`src/rtl/mem_pkg.sv`:
```
// Shared memory-side types for the store buffer: bus widths, the buffered
// entry layout and the word-address compare used for load/store matching.
package mem_pkg;

  localparam int ADDR_W = 32;
  localparam int DATA_W = 32;

  typedef struct packed {
    logic [ADDR_W-1:0] addr;
    logic [DATA_W-1:0] data;
  } sb_entry_t;

  // Byte offset bits are ignored: two accesses collide when they touch the same word.
  function automatic logic same_word(input logic [ADDR_W-1:0] a, input logic [ADDR_W-1:0] b);
    return a[ADDR_W-1:2] == b[ADDR_W-1:2];
  endfunction

endpackage

```
`src/rtl/store_buffer_if.sv`:
```
// Pipeline and data_memory signals seen by the store buffer. The slave side is
// the buffer itself; the master side is the MEM stage plus data_memory.
interface store_buffer_if import mem_pkg::*; #(
  parameter int DEPTH = 4
);

  logic                           st_valid;
  logic [ADDR_W-1:0]              st_addr;
  logic [DATA_W-1:0]              st_data;
  logic                           ld_valid;
  logic [ADDR_W-1:0]              ld_addr;
  logic [DATA_W-1:0]              ld_data;
  logic                           ld_hit;
  logic                           stall;
  logic                           mem_write;
  logic [ADDR_W-1:0]              mem_address;
  logic [DATA_W-1:0]              mem_write_data;
  logic [DATA_W-1:0]              mem_read_data;
  logic [$clog2(DEPTH+1)-1:0]     count;

  modport master (
    output st_valid, st_addr, st_data, ld_valid, ld_addr, mem_read_data,
    input  ld_data, ld_hit, stall, mem_write, mem_address, mem_write_data, count
  );

  modport slave (
    input  st_valid, st_addr, st_data, ld_valid, ld_addr, mem_read_data,
    output ld_data, ld_hit, stall, mem_write, mem_address, mem_write_data, count
  );

endinterface

```
`src/rtl/sb_match.sv`:
```
// Compares a load address against every valid buffered store and reports the
// youngest matching entry, scanning backwards from the tail pointer.
module sb_match import mem_pkg::*; #(
  parameter int DEPTH = 4
) (
  input  logic [ADDR_W-1:0]          entry_addr [DEPTH],
  input  logic [DEPTH-1:0]           entry_valid,
  input  logic [$clog2(DEPTH)-1:0]   tail,
  input  logic [ADDR_W-1:0]          ld_addr,
  output logic                       any_match,
  output logic [$clog2(DEPTH)-1:0]   match_idx
);

  localparam int PTR_W = $clog2(DEPTH);

  logic [DEPTH-1:0] hit;
  logic [PTR_W-1:0] idx;

  generate
    for (genvar gi = 0; gi < DEPTH; gi++) begin : g_cmp
      assign hit[gi] = entry_valid[gi] && same_word(entry_addr[gi], ld_addr);
    end
  endgenerate

  // Oldest slot visited first so the youngest hit (tail-1) is written last.
  always_comb begin
    any_match = 1'b0;
    match_idx = '0;
    idx       = '0;
    for (int k = DEPTH; k >= 1; k--) begin
      idx = tail - PTR_W'(k);
      if (hit[idx]) begin
        any_match = 1'b1;
        match_idx = idx;
      end
    end
  end

endmodule

```
`src/rtl/store_buffer.sv`:
```
// Posted-store FIFO in front of single-port data_memory; stores drain whenever
// no load needs the port. STORE_FWD_EN selects load forwarding instead of stalls.
module store_buffer import mem_pkg::*; #(
  parameter int DEPTH = 4
) (
  input  logic           clk,
  input  logic           reset,
  store_buffer_if.slave  bus
);

  localparam int PTR_W = $clog2(DEPTH);
  localparam int CNT_W = $clog2(DEPTH + 1);

  sb_entry_t         entry_reg [DEPTH];
  logic [PTR_W-1:0]  head_reg;
  logic [PTR_W-1:0]  tail_reg;
  logic [CNT_W-1:0]  count_reg;

  logic [ADDR_W-1:0] entry_addr [DEPTH];
  logic [PTR_W-1:0]  offset [DEPTH];
  logic [DEPTH-1:0]  entry_valid;
  logic              any_match;
  logic [PTR_W-1:0]  match_idx;
  logic              full, conflict, force_drain, serve_load, drain, push;

  generate
    for (genvar gi = 0; gi < DEPTH; gi++) begin : g_valid
      assign entry_addr[gi]  = entry_reg[gi].addr;
      assign offset[gi]      = PTR_W'(gi) - head_reg;
      assign entry_valid[gi] = CNT_W'(offset[gi]) < count_reg;
    end
  endgenerate

  sb_match #(.DEPTH(DEPTH)) u_match (
    .entry_addr  (entry_addr),
    .entry_valid (entry_valid),
    .tail        (tail_reg),
    .ld_addr     (bus.ld_addr),
    .any_match   (any_match),
    .match_idx   (match_idx)
  );

  assign full = (count_reg == CNT_W'(DEPTH));
`ifdef STORE_FWD_EN
  assign conflict = 1'b0;
`else
  assign conflict = any_match;
`endif
  assign force_drain = full || (bus.ld_valid && conflict);
  assign serve_load  = bus.ld_valid && !force_drain;
  // Reset blocks the drain so a write in flight never reaches memory.
  assign drain       = !reset && !serve_load && (count_reg != '0);
  assign push        = !reset && bus.st_valid && !full;

  assign bus.mem_write      = drain;
  assign bus.mem_address    = drain ? entry_reg[head_reg].addr : bus.ld_addr;
  assign bus.mem_write_data = entry_reg[head_reg].data;
  assign bus.count          = count_reg;
  assign bus.stall          = !reset && ((bus.st_valid && full) ||
                                         (bus.ld_valid && force_drain) ||
                                         (bus.st_valid && bus.ld_valid));

`ifdef STORE_FWD_EN
  logic fwd_hit;
  assign fwd_hit     = !reset && bus.ld_valid && !bus.st_valid && any_match;
  assign bus.ld_hit  = fwd_hit;
  assign bus.ld_data = fwd_hit ? entry_reg[match_idx].data : bus.mem_read_data;
`else
  logic unused_match_idx;
  assign unused_match_idx = ^match_idx;
  assign bus.ld_hit  = 1'b0;
  assign bus.ld_data = bus.mem_read_data;
`endif

  always_ff @(posedge clk) begin
    if (reset) begin
      head_reg  <= '0;
      tail_reg  <= '0;
      count_reg <= '0;
    end else begin
      if (push) begin
        entry_reg[tail_reg] <= sb_entry_t'{addr: bus.st_addr, data: bus.st_data};
        tail_reg            <= tail_reg + 1'b1;
      end
      if (drain) begin
        head_reg <= head_reg + 1'b1;
      end
      case ({push, drain})
        2'b10:   count_reg <= count_reg + 1'b1;
        2'b01:   count_reg <= count_reg - 1'b1;
        default: count_reg <= count_reg;
      endcase
    end
  end

endmodule

```
`src/flat_wrapper.sv`:
```
// flat-port wrapper written by rule: the top's interface ports become plain ports
module store_buffer_flat import mem_pkg::*;
#(
  parameter int DEPTH = 4
)
  (clk, reset, bus_st_valid, bus_st_addr, bus_st_data, bus_ld_valid, bus_ld_addr, bus_mem_read_data, bus_ld_data, bus_ld_hit, bus_stall, bus_mem_write, bus_mem_address, bus_mem_write_data, bus_count);
  store_buffer_if #(.DEPTH(DEPTH)) bus_i ();
  input  logic clk;
  input  logic reset;
  input wire logic [$bits(bus_i.st_valid)-1:0] bus_st_valid;
  input wire logic [$bits(bus_i.st_addr)-1:0] bus_st_addr;
  input wire logic [$bits(bus_i.st_data)-1:0] bus_st_data;
  input wire logic [$bits(bus_i.ld_valid)-1:0] bus_ld_valid;
  input wire logic [$bits(bus_i.ld_addr)-1:0] bus_ld_addr;
  input wire logic [$bits(bus_i.mem_read_data)-1:0] bus_mem_read_data;
  output wire logic [$bits(bus_i.ld_data)-1:0] bus_ld_data;
  output wire logic [$bits(bus_i.ld_hit)-1:0] bus_ld_hit;
  output wire logic [$bits(bus_i.stall)-1:0] bus_stall;
  output wire logic [$bits(bus_i.mem_write)-1:0] bus_mem_write;
  output wire logic [$bits(bus_i.mem_address)-1:0] bus_mem_address;
  output wire logic [$bits(bus_i.mem_write_data)-1:0] bus_mem_write_data;
  output wire logic [$bits(bus_i.count)-1:0] bus_count;
  assign bus_i.st_valid = bus_st_valid;
  assign bus_i.st_addr = bus_st_addr;
  assign bus_i.st_data = bus_st_data;
  assign bus_i.ld_valid = bus_ld_valid;
  assign bus_i.ld_addr = bus_ld_addr;
  assign bus_i.mem_read_data = bus_mem_read_data;
  assign bus_ld_data = bus_i.ld_data;
  assign bus_ld_hit = bus_i.ld_hit;
  assign bus_stall = bus_i.stall;
  assign bus_mem_write = bus_i.mem_write;
  assign bus_mem_address = bus_i.mem_address;
  assign bus_mem_write_data = bus_i.mem_write_data;
  assign bus_count = bus_i.count;
  store_buffer #(.DEPTH(DEPTH)) u_core (.clk(clk), .reset(reset), .bus(bus_i));
endmodule
```
`config.mk`:
```
export PLATFORM = asap7
export DESIGN_NAME = store_buffer_flat
export DESIGN_NICKNAME = d
export VERILOG_FILES = /design/src/rtl/mem_pkg.sv /design/src/rtl/store_buffer_if.sv /design/src/rtl/sb_match.sv /design/src/rtl/store_buffer.sv /design/src/flat_wrapper.sv
export SDC_FILE = /design/constraint.sdc
export NUM_CORES = 1
export LEC_CHECK = 0
export BUFFER_PORTS_ARGS = -buffer_cell BUFx2_ASAP7_75t_R
export CORE_AREA = 1 1 20.2 20.4
export CORNER = TC
export CTS_CLUSTER_DIAMETER = 50
export DETAILED_ROUTE_END_ITERATION = 6
export DIE_AREA = 0 0 21.2 21.4
export GPL_TIMING_DRIVEN = 0
export HOLD_SLACK_MARGIN = 15.0
export PLACE_DENSITY_LB_ADDON = 0.2
export SYNTH_ARGS = -nofsm -noshare
export SYNTH_HDL_FRONTEND = slang
export SYNTH_HIERARCHICAL = 1
export SYNTH_MINIMUM_KEEP_SIZE = 0
export SYNTH_SLANG_ARGS = --single-unit
```
`constraint.sdc`:
```
# times in ps, capacitances in fF
create_clock -name clk -period 1720 [get_ports clk]
set_clock_uncertainty 20 [all_clocks]
set_input_delay 516 -clock clk [delete_from_list [all_inputs] [get_ports clk]]
set_output_delay 516 -clock clk [all_outputs]
set_load 2 [all_outputs]
```
==> metrics.txt, run 1 <==
Final Hold Vio Count 0; Ports 234; Pwr Total 0.785 mW; number of port buffers 200; share of layout cells above drive strength 1 41.8%; Final setup viols 0; Final WS setup 257 ps; critical-path maximum fanout 10; vias per cell 8.39; Area Overhead vs Synth 12.0%; Worst path most repeated cell BUFx2; fill count 2010; Setup TNS Final 0 ps; DP Worst Slack 267 ps; CTS root buf BUFx4; CP max stage delay 47 ps; ant diodes 0; dpl cell area 238 sq um; relative slew slack 59.6%; slowest cell on the critical path OR4x1; CTS tree built; die area 454 sq um; worst-path cell chain BUFx2 > XNOR2x2 > AND4x1 > AND4x1 > AND5x1 > AO21x1 > OR2x2 > INVx1 > AO31x2 > BUFx2 > OR4x1 > OA21x2 > BUFx2; most common cell after layout, fill and taps aside BUFx2; DRT Pass-1 Iters 4; VDD IR max 0.867 mV; yosys synthesis warning count 34; type of origin of the critical path primary input; CTS resizes 0; first-pass GRT wire length 9140 um; cell row count 71; clock latency on the worst-skew pair 95 ps; critical path endpoint category primary output; GRT Overall Usage 16.1%; vias post-DR 18500; DRC 0; remaining antenna violation count after routing 0; number of global-route vias before repair 16500; clk buf depth 3; hold_buf cts 0; syn_nets 1939; Pwr per Cell Area 3190 nW/um^2; Hold Path Class reg -> reg; Non-Filler Cell Area, Final 246 sq um; total grt overflow 0; Crit Path Class in -> out; largest net degree at the start of global routing 11; register area 77.3 sq um; clock sink count 265; area of the multi-input gates 116 sq um; RSZ-0062 raised after global routing false; max reg flops 256; WL final 6290 um; clock-pin transition on the worst setup and hold timing paths 14 ps; Slew Viols, Final 0; placed cell count 2149; syn_area_per_cell 0.122 sq um; Die Height 21.4 um; post-CTS setup buffer count 0; Worst-Margin Slew 129 ps; Num CTS Buffers 34; f_max 683 MHz; Non-Filler Instances 2204; Critical Path RT 1184 ps; Cells after Synth 1807; max_cap viols 0; Syn Std Cell Area 220 sq um; H-tree Lvls 2; status finished, final reports clean; die width 21.2 um; DP Wirelength 4730 um; fin nets 2175; worst hold slack 47.9 ps; drt wl/cell 2.86 um; end-of-flow core utilization 67.0%; Tcrit/Tclk final 85.1%; core area 367 sq um; initial DRC count 398; most frequent cells in the layout BUFx2, DFFHQNx1, INVx1; GPL Wtd Cong 0.666; Critical Path AT 927 ps; leakage 205 nW; minimum clock period 1463 ps; Initial Util 59.8%
## report_power, final
part / internal, mW / switching [mW] / leakage (nW)
clock network: 0.0796 / 0.0655 / 9.75
registers: 0.292 / 0.0328 / 60.7
logic: 0.167 / 0.148 / 135
total: 0.538 / 0.247 / 205
## routing by layer
| metal | track usage [%] | up-vias | routed length, um |
|---|---|---|---|
| M1 | - | 6703 | - |
| M2 | 34.1 | 9669 | 1970 |
| M3 | 33.9 | 1824 | 3060 |
| M4 | 4.84 | 291 | 917 |
| M5 | 5.50 | 8 | 335 |
| M6 | 0.0412 | 4 | 3 |
| M7 | 0.0623 | - | 4 |
## path summary, 6_finish.rpt
kind                            from                 endpoint  slack [ps]  cells after the start
max                   bus_ld_addr[2]       bus_mem_address[6]         257                     13
min          u_core/entry_reg[2][25]  u_core/entry_reg[2][25]          48                      2
max reg2reg      u_core/bus.count[0]       u_core/head_reg[1]        1225                     15
min reg2reg  u_core/entry_reg[2][25]  u_core/entry_reg[2][25]          48                      2
## area by class of cell
type / count / area share (%)
clock buffers: 54 / 3.05
tie cells: 1 / 0.0178
well taps: 142 / 1.68
repair buffers: 200 / 5.93
multi-input cells: 1089 / 47.3
clock inverters: 1 / 0.0296
flip-flops and latches: 265 / 31.4
inverters: 260 / 4.62
plain buffers: 192 / 6.01
## worst max-delay path: cells and delay by family
kind	cells	cell delay (ps)
AOI/OAI and AO/OA	3	72
xor gates and xnor gates	1	33
buffers and inverters	4	105
and+or+nand+nor	5	190
Note: power is estimated with default switching activity, not from simulation.
==> run 2: changes to the inputs <==
--- a/config.mk
+++ b/config.mk
@@ -5,12 +5,12 @@
 export SDC_FILE = /design/constraint.sdc
 export NUM_CORES = 1
 export LEC_CHECK = 0
-export BUFFER_PORTS_ARGS = -buffer_cell BUFx2_ASAP7_75t_R
 export CORE_AREA = 1 1 20.2 20.4
 export CORNER = TC
 export CTS_CLUSTER_DIAMETER = 50
 export DETAILED_ROUTE_END_ITERATION = 6
 export DIE_AREA = 0 0 21.2 21.4
+export DONT_BUFFER_PORTS = 1
 export GPL_TIMING_DRIVEN = 0
 export HOLD_SLACK_MARGIN = 15.0
 export PLACE_DENSITY_LB_ADDON = 0.2
==> run 2 against run 1 <==
  * Final cell count fell by 9.0%
  * Setup slack improved by 48 ps
  * Sequential share of layout area rose by 1.9 points
  * Clock power rose by 5%
  * Cell area fell by 5.7%
  * Core utilization fell by 3.8 points
  * First-iteration DRC count rose by 22%
  * Combinational power fell by 7.0%
  * Non-clock buffer count fell by 200
==> metrics.txt, run 2 (synthesis gave the netlist of run 1 again) <==
Pwr Total 0.771 mW; critical-path maximum fanout 10; Non-Filler Cell Area, Final 232 sq um; drt wl/cell 3.14 um; clock network power share 19.8%; Die Height 21.4 um; Slew Viols, Final 0; die width 21.2 um; Final WS setup 304 ps; cell row count 71; number of port buffers 0; CP max stage delay 47 ps; post-CTS setup buffer count 0; Combinational Power Share 38.1%; CTS root buf BUFx4; CTS tree built; Ports 234; clock latency on the worst-skew pair 97 ps; largest net degree at the start of global routing 12; number of global-route vias before repair 15700; Hold Path Class reg -> reg; core area 367 sq um; critical path endpoint category primary output; first-pass GRT wire length 9090 um; Critical Path RT 1184 ps; dpl cell area 224 sq um; clock-pin transition on the worst setup and hold timing paths 15 ps; f_max 706 MHz; Non-Filler Instances 2005; vias per cell 8.75; sw power 0.240 mW; remaining antenna violation count after routing 0; VDD IR max 0.788 mV; leakage 192 nW; clk buf depth 3; fill count 2042; max reg flops 256; Final Hold Vio Count 0; area of the multi-input gates 116 sq um; DP Wirelength 4760 um; DRT Pass-1 Iters 4; share of layout cells above drive strength 1 35.6%; WL final 6300 um; Initial Util 59.8%; internal power 0.531 mW; register area 77.3 sq um; CTS resizes 0; status finished, final reports clean; CP top delay family simple AND/OR/NAND/NOR gates; RSZ-0062 raised after global routing false; DP Worst Slack 316 ps; WP buf/inv 2; Worst path most repeated cell AND4x1; relative slew slack 62.0%; Sw Ratio 31.1%; hold_buf cts 0; Pwr per Cell Area 3320 nW/um^2; slowest cell on the critical path OR4x1; Critical Path AT 880 ps; Crit Path Class in -> out; die area 454 sq um; sequential cell fraction of total power 42.1%; Final setup viols 0; DRC 0; Worst-Margin Slew 121 ps; Tcrit/Tclk final 82.3%; Setup TNS Final 0 ps; placed cell count 1949; max_cap viols 0; initial DRC count 486; GRT Overall Usage 16.2%; fin nets 1975; Area Overhead vs Synth 5.54%; GPL Wtd Cong 0.667; clock sink count 265; minimum clock period 1416 ps; end-of-flow core utilization 63.1%; most frequent cells in the layout DFFHQNx1, INVx1, OA21x2; Num CTS Buffers 34; total grt overflow 0; most common cell after layout, fill and taps aside DFFHQNx1; worst-path cell chain XNOR2x2 > AND4x1 > AND4x1 > AND5x1 > AO21x1 > OR2x2 > INVx1 > AO31x2 > BUFx2 > OR4x1 > OA21x2; worst hold slack 47.7 ps; type of origin of the critical path primary input; H-tree Lvls 2; vias post-DR 17500; ant diodes 0
run 2: layout make-up:
type,count,area share [%]
clock inverters,1,0.0314
inverters,260,4.90
tie cells,1,0.0189
clock buffers,55,3.43
well taps,142,1.79
plain buffers,192,6.38
multi-input cells,1089,50.1
flip-flops and latches,265,33.3
run 2: worst paths after layout:
check,start,to,slack (ps),cells after the start
min,u_core/entry_reg[2][7],u_core/entry_reg[2][7],48,2
max reg2reg,u_core/bus.count[0],flip-flop,1223,15
max,bus_ld_addr[2],bus_mem_address[10],304,11
min reg2reg,u_core/entry_reg[2][7],u_core/entry_reg[2][7],48,2
run 2: power by group through the flow:
stage	Sequential (mW)	Clock [mW]	Combinational, mW
2_1_floorplan	0.327	0	0.253
3_3_place_gp	0.330	0	0.286
3_5_place_dp	0.331	0	0.289
4_1_cts	0.325	0.152	0.290
5_1_grt	0.328	0.159	0.304
6_report	0.325	0.152	0.293
run 2: worst register-to-register path: stages (launching register included):
cell and delay, ps:
DFFHQNx1 53, BUFx6f 25, BUFx2 33, AND3x1 24
AO221x1 32, NAND2x1 22, OAI21x1 18, OR4x2 46
NOR3x1 16, AO21x1 21, OR2x2 32, INVx1 21
AO31x2 34, BUFx2 41, OA21x2 32, OA21x2 25
run 2: metal layers:
layer	global-route usage, %	up-vias	wire length [um]
M1	-	6303	-
M2	33.4	9334	1990
M3	34.7	1640	3100
M4	5.79	259	890
M5	4.98	2	314
M6	0	0	0
M7	0	-	0
==> run 3: changes to the inputs <==
--- a/config.mk
+++ b/config.mk
@@ -5,11 +5,11 @@
 export SDC_FILE = /design/constraint.sdc
 export NUM_CORES = 1
 export LEC_CHECK = 0
-export CORE_AREA = 1 1 20.2 20.4
+export CORE_AREA = 1 1 20.7 20.9
 export CORNER = TC
 export CTS_CLUSTER_DIAMETER = 50
 export DETAILED_ROUTE_END_ITERATION = 6
-export DIE_AREA = 0 0 21.2 21.4
+export DIE_AREA = 0 0 21.7 21.9
 export DONT_BUFFER_PORTS = 1
 export GPL_TIMING_DRIVEN = 0
 export HOLD_SLACK_MARGIN = 15.0
==> constraint.sdc (replaced) <==
# times in ps, capacitances in fF
create_clock -name clk -period 1270 [get_ports clk]
set_clock_uncertainty 20 [all_clocks]
set_input_delay 381 -clock clk [delete_from_list [all_inputs] [get_ports clk]]
set_output_delay 381 -clock clk [all_outputs]
set_load 2 [all_outputs]
==> run 3 against run 2 <==
  * Combinational power increased by 36%
  * First-iteration DRC count decreased by 14%
  * Critical path depth unchanged
  * Register-to-register slack got worse by 450 ps
  * Final cell count increased by 0.35%
  * Via count increased by 2.0%
  * Setup slack got worse by 190 ps
  * Total power increased by 36%
  * Largest power group unchanged
  * Worst hold slack improved by 0.069 ps
  * Sequential power increased by 35%
==> metrics.txt, run 3 (synthesis gave the netlist of run 1 again) <==
status finished, final reports clean; die area 475 sq um; CTS root buf BUFx4; Initial Util 56.7%; Non-Filler Instances 2012; relative slew slack 62.1%; cell row count 73; core area 387 sq um; CTS resizes 0; initial DRC count 420; Final setup viols 0; ant diodes 0; clock sink count 265; RSZ-0062 raised after global routing false; Critical Path RT 869 ps; clock-pin transition on the worst setup and hold timing paths 15 ps; number of global-route vias before repair 15300; hold_buf cts 0; WL final 6450 um; critical-path maximum fanout 10; vias per cell 8.89; worst hold slack 47.8 ps; Tcrit/Tclk final 90.8%; post-CTS setup buffer count 0; most frequent cells in the layout DFFHQNx1, INVx1, OA21x2; Slew Viols, Final 0; clock latency on the worst-skew pair 100 ps; vias post-DR 17900; register area 77.3 sq um; wl on M2 2060 um; GRT Overall Usage 15.7%; clk buf depth 3; most common cell after layout, fill and taps aside DFFHQNx1; number of port buffers 0; CTS tree built; total grt overflow 0; Critical Path AT 752 ps; Die Height 21.9 um; DP Worst Slack 128 ps; Final Hold Vio Count 0; Ports 234; Num CTS Buffers 34; H-tree Lvls 2; DP Wirelength 4830 um; first-pass GRT wire length 9200 um; M4 wire len 942 um; Setup TNS Final 0 ps; Area Overhead vs Synth 5.79%; leakage 192 nW; DRC 0; Worst-Margin Slew 121 ps; GPL Wtd Cong 0.662; area of the multi-input gates 116 sq um; largest net degree at the start of global routing 12; placed cell count 1953; critical path endpoint category primary output; Final WS setup 117 ps; die width 21.7 um; VDD IR max 1.19 mV; type of origin of the critical path primary input; share of layout cells above drive strength 1 35.7%; Pwr per Cell Area 4520 nW/um^2; Hold Path Class reg -> reg; WL M3 3070 um; remaining antenna violation count after routing 0; fin nets 1975; minimum clock period 1153 ps; fill count 2068; max reg flops 256; max_cap viols 0; Crit Path Class in -> out; drt wl/cell 3.21 um; f_max 867 MHz; DRT Pass-1 Iters 4
==> run 3: cell count changes in the layout (fill, tap and decap cells not counted), sizes merged <==
| cell | previous run | this run |
|---|---|---|
| INV | 261 | 263 |
| BUF | 247 | 248 |
==> run 3: layout make-up <==
type                    instances  share of cell area [%]
flip-flops and latches        265                    33.2
tie cells                       1                  0.0188
multi-input cells            1089                    50.0
plain buffers                 192                    6.37
inverters                     260                    4.89
clock buffers                  56                    3.55
well taps                     146                    1.83
clock inverters                 3                  0.0941
==> run 3: stage by stage <==
stage	util [%]	cell area [sq um]	power, mW
after floorplan	-	220	0.786
final	60.0	232	1.05
after global routing	60.0	232	1.08
after global placement	57.8	224	0.836
after CTS	60.0	232	1.05
after detailed placement	57.8	224	0.840
==> run 3: path summary, 6_finish.rpt <==
kind | start | slack [ps] | endpoint | depth (start not counted)
setup reg to reg | u_core/bus.count[0] | 774 | flip-flop | 15
hold reg to reg | u_core/entry_reg[2][25] | 48 | u_core/entry_reg[2][25] | 2
setup / recovery | bus_ld_addr[2] | 117 | bus_mem_address[3] | 11
hold / removal | u_core/entry_reg[2][25] | 48 | u_core/entry_reg[2][25] | 2
==> run 3: metal layers <==
layer / GRT usage [%] / vias to the layer above / part of all wire [%]
M5: 5.96 / 0 / 5.9
M3: 32.1 / 1718 / 48
M1: - / 6306 / -
M2: 32.7 / 9568 / 32
M6: 0 / 0 / 0
M4: 6.02 / 294 / 15
M7: 0 / - / 0
==> run 3: critical path, cell delays in order <==
cell and delay, ps:
XNOR2x2 27, AND4x1 36, AND4x1 36, AND5x1 45, AO21x1 19, OR2x2 31
INVx1 18, AO31x2 35, BUFx2 42, OR4x1 49, OA21x2 25
==> run 3: power by group <==
group | switching (mW) | total, mW | internal (mW)
sequential | 0.0443 | 0.440 | 0.395
combinational | 0.190 | 0.398 | 0.208
clock | 0.0933 | 0.214 | 0.121
total | 0.328 | 1.05 | 0.724
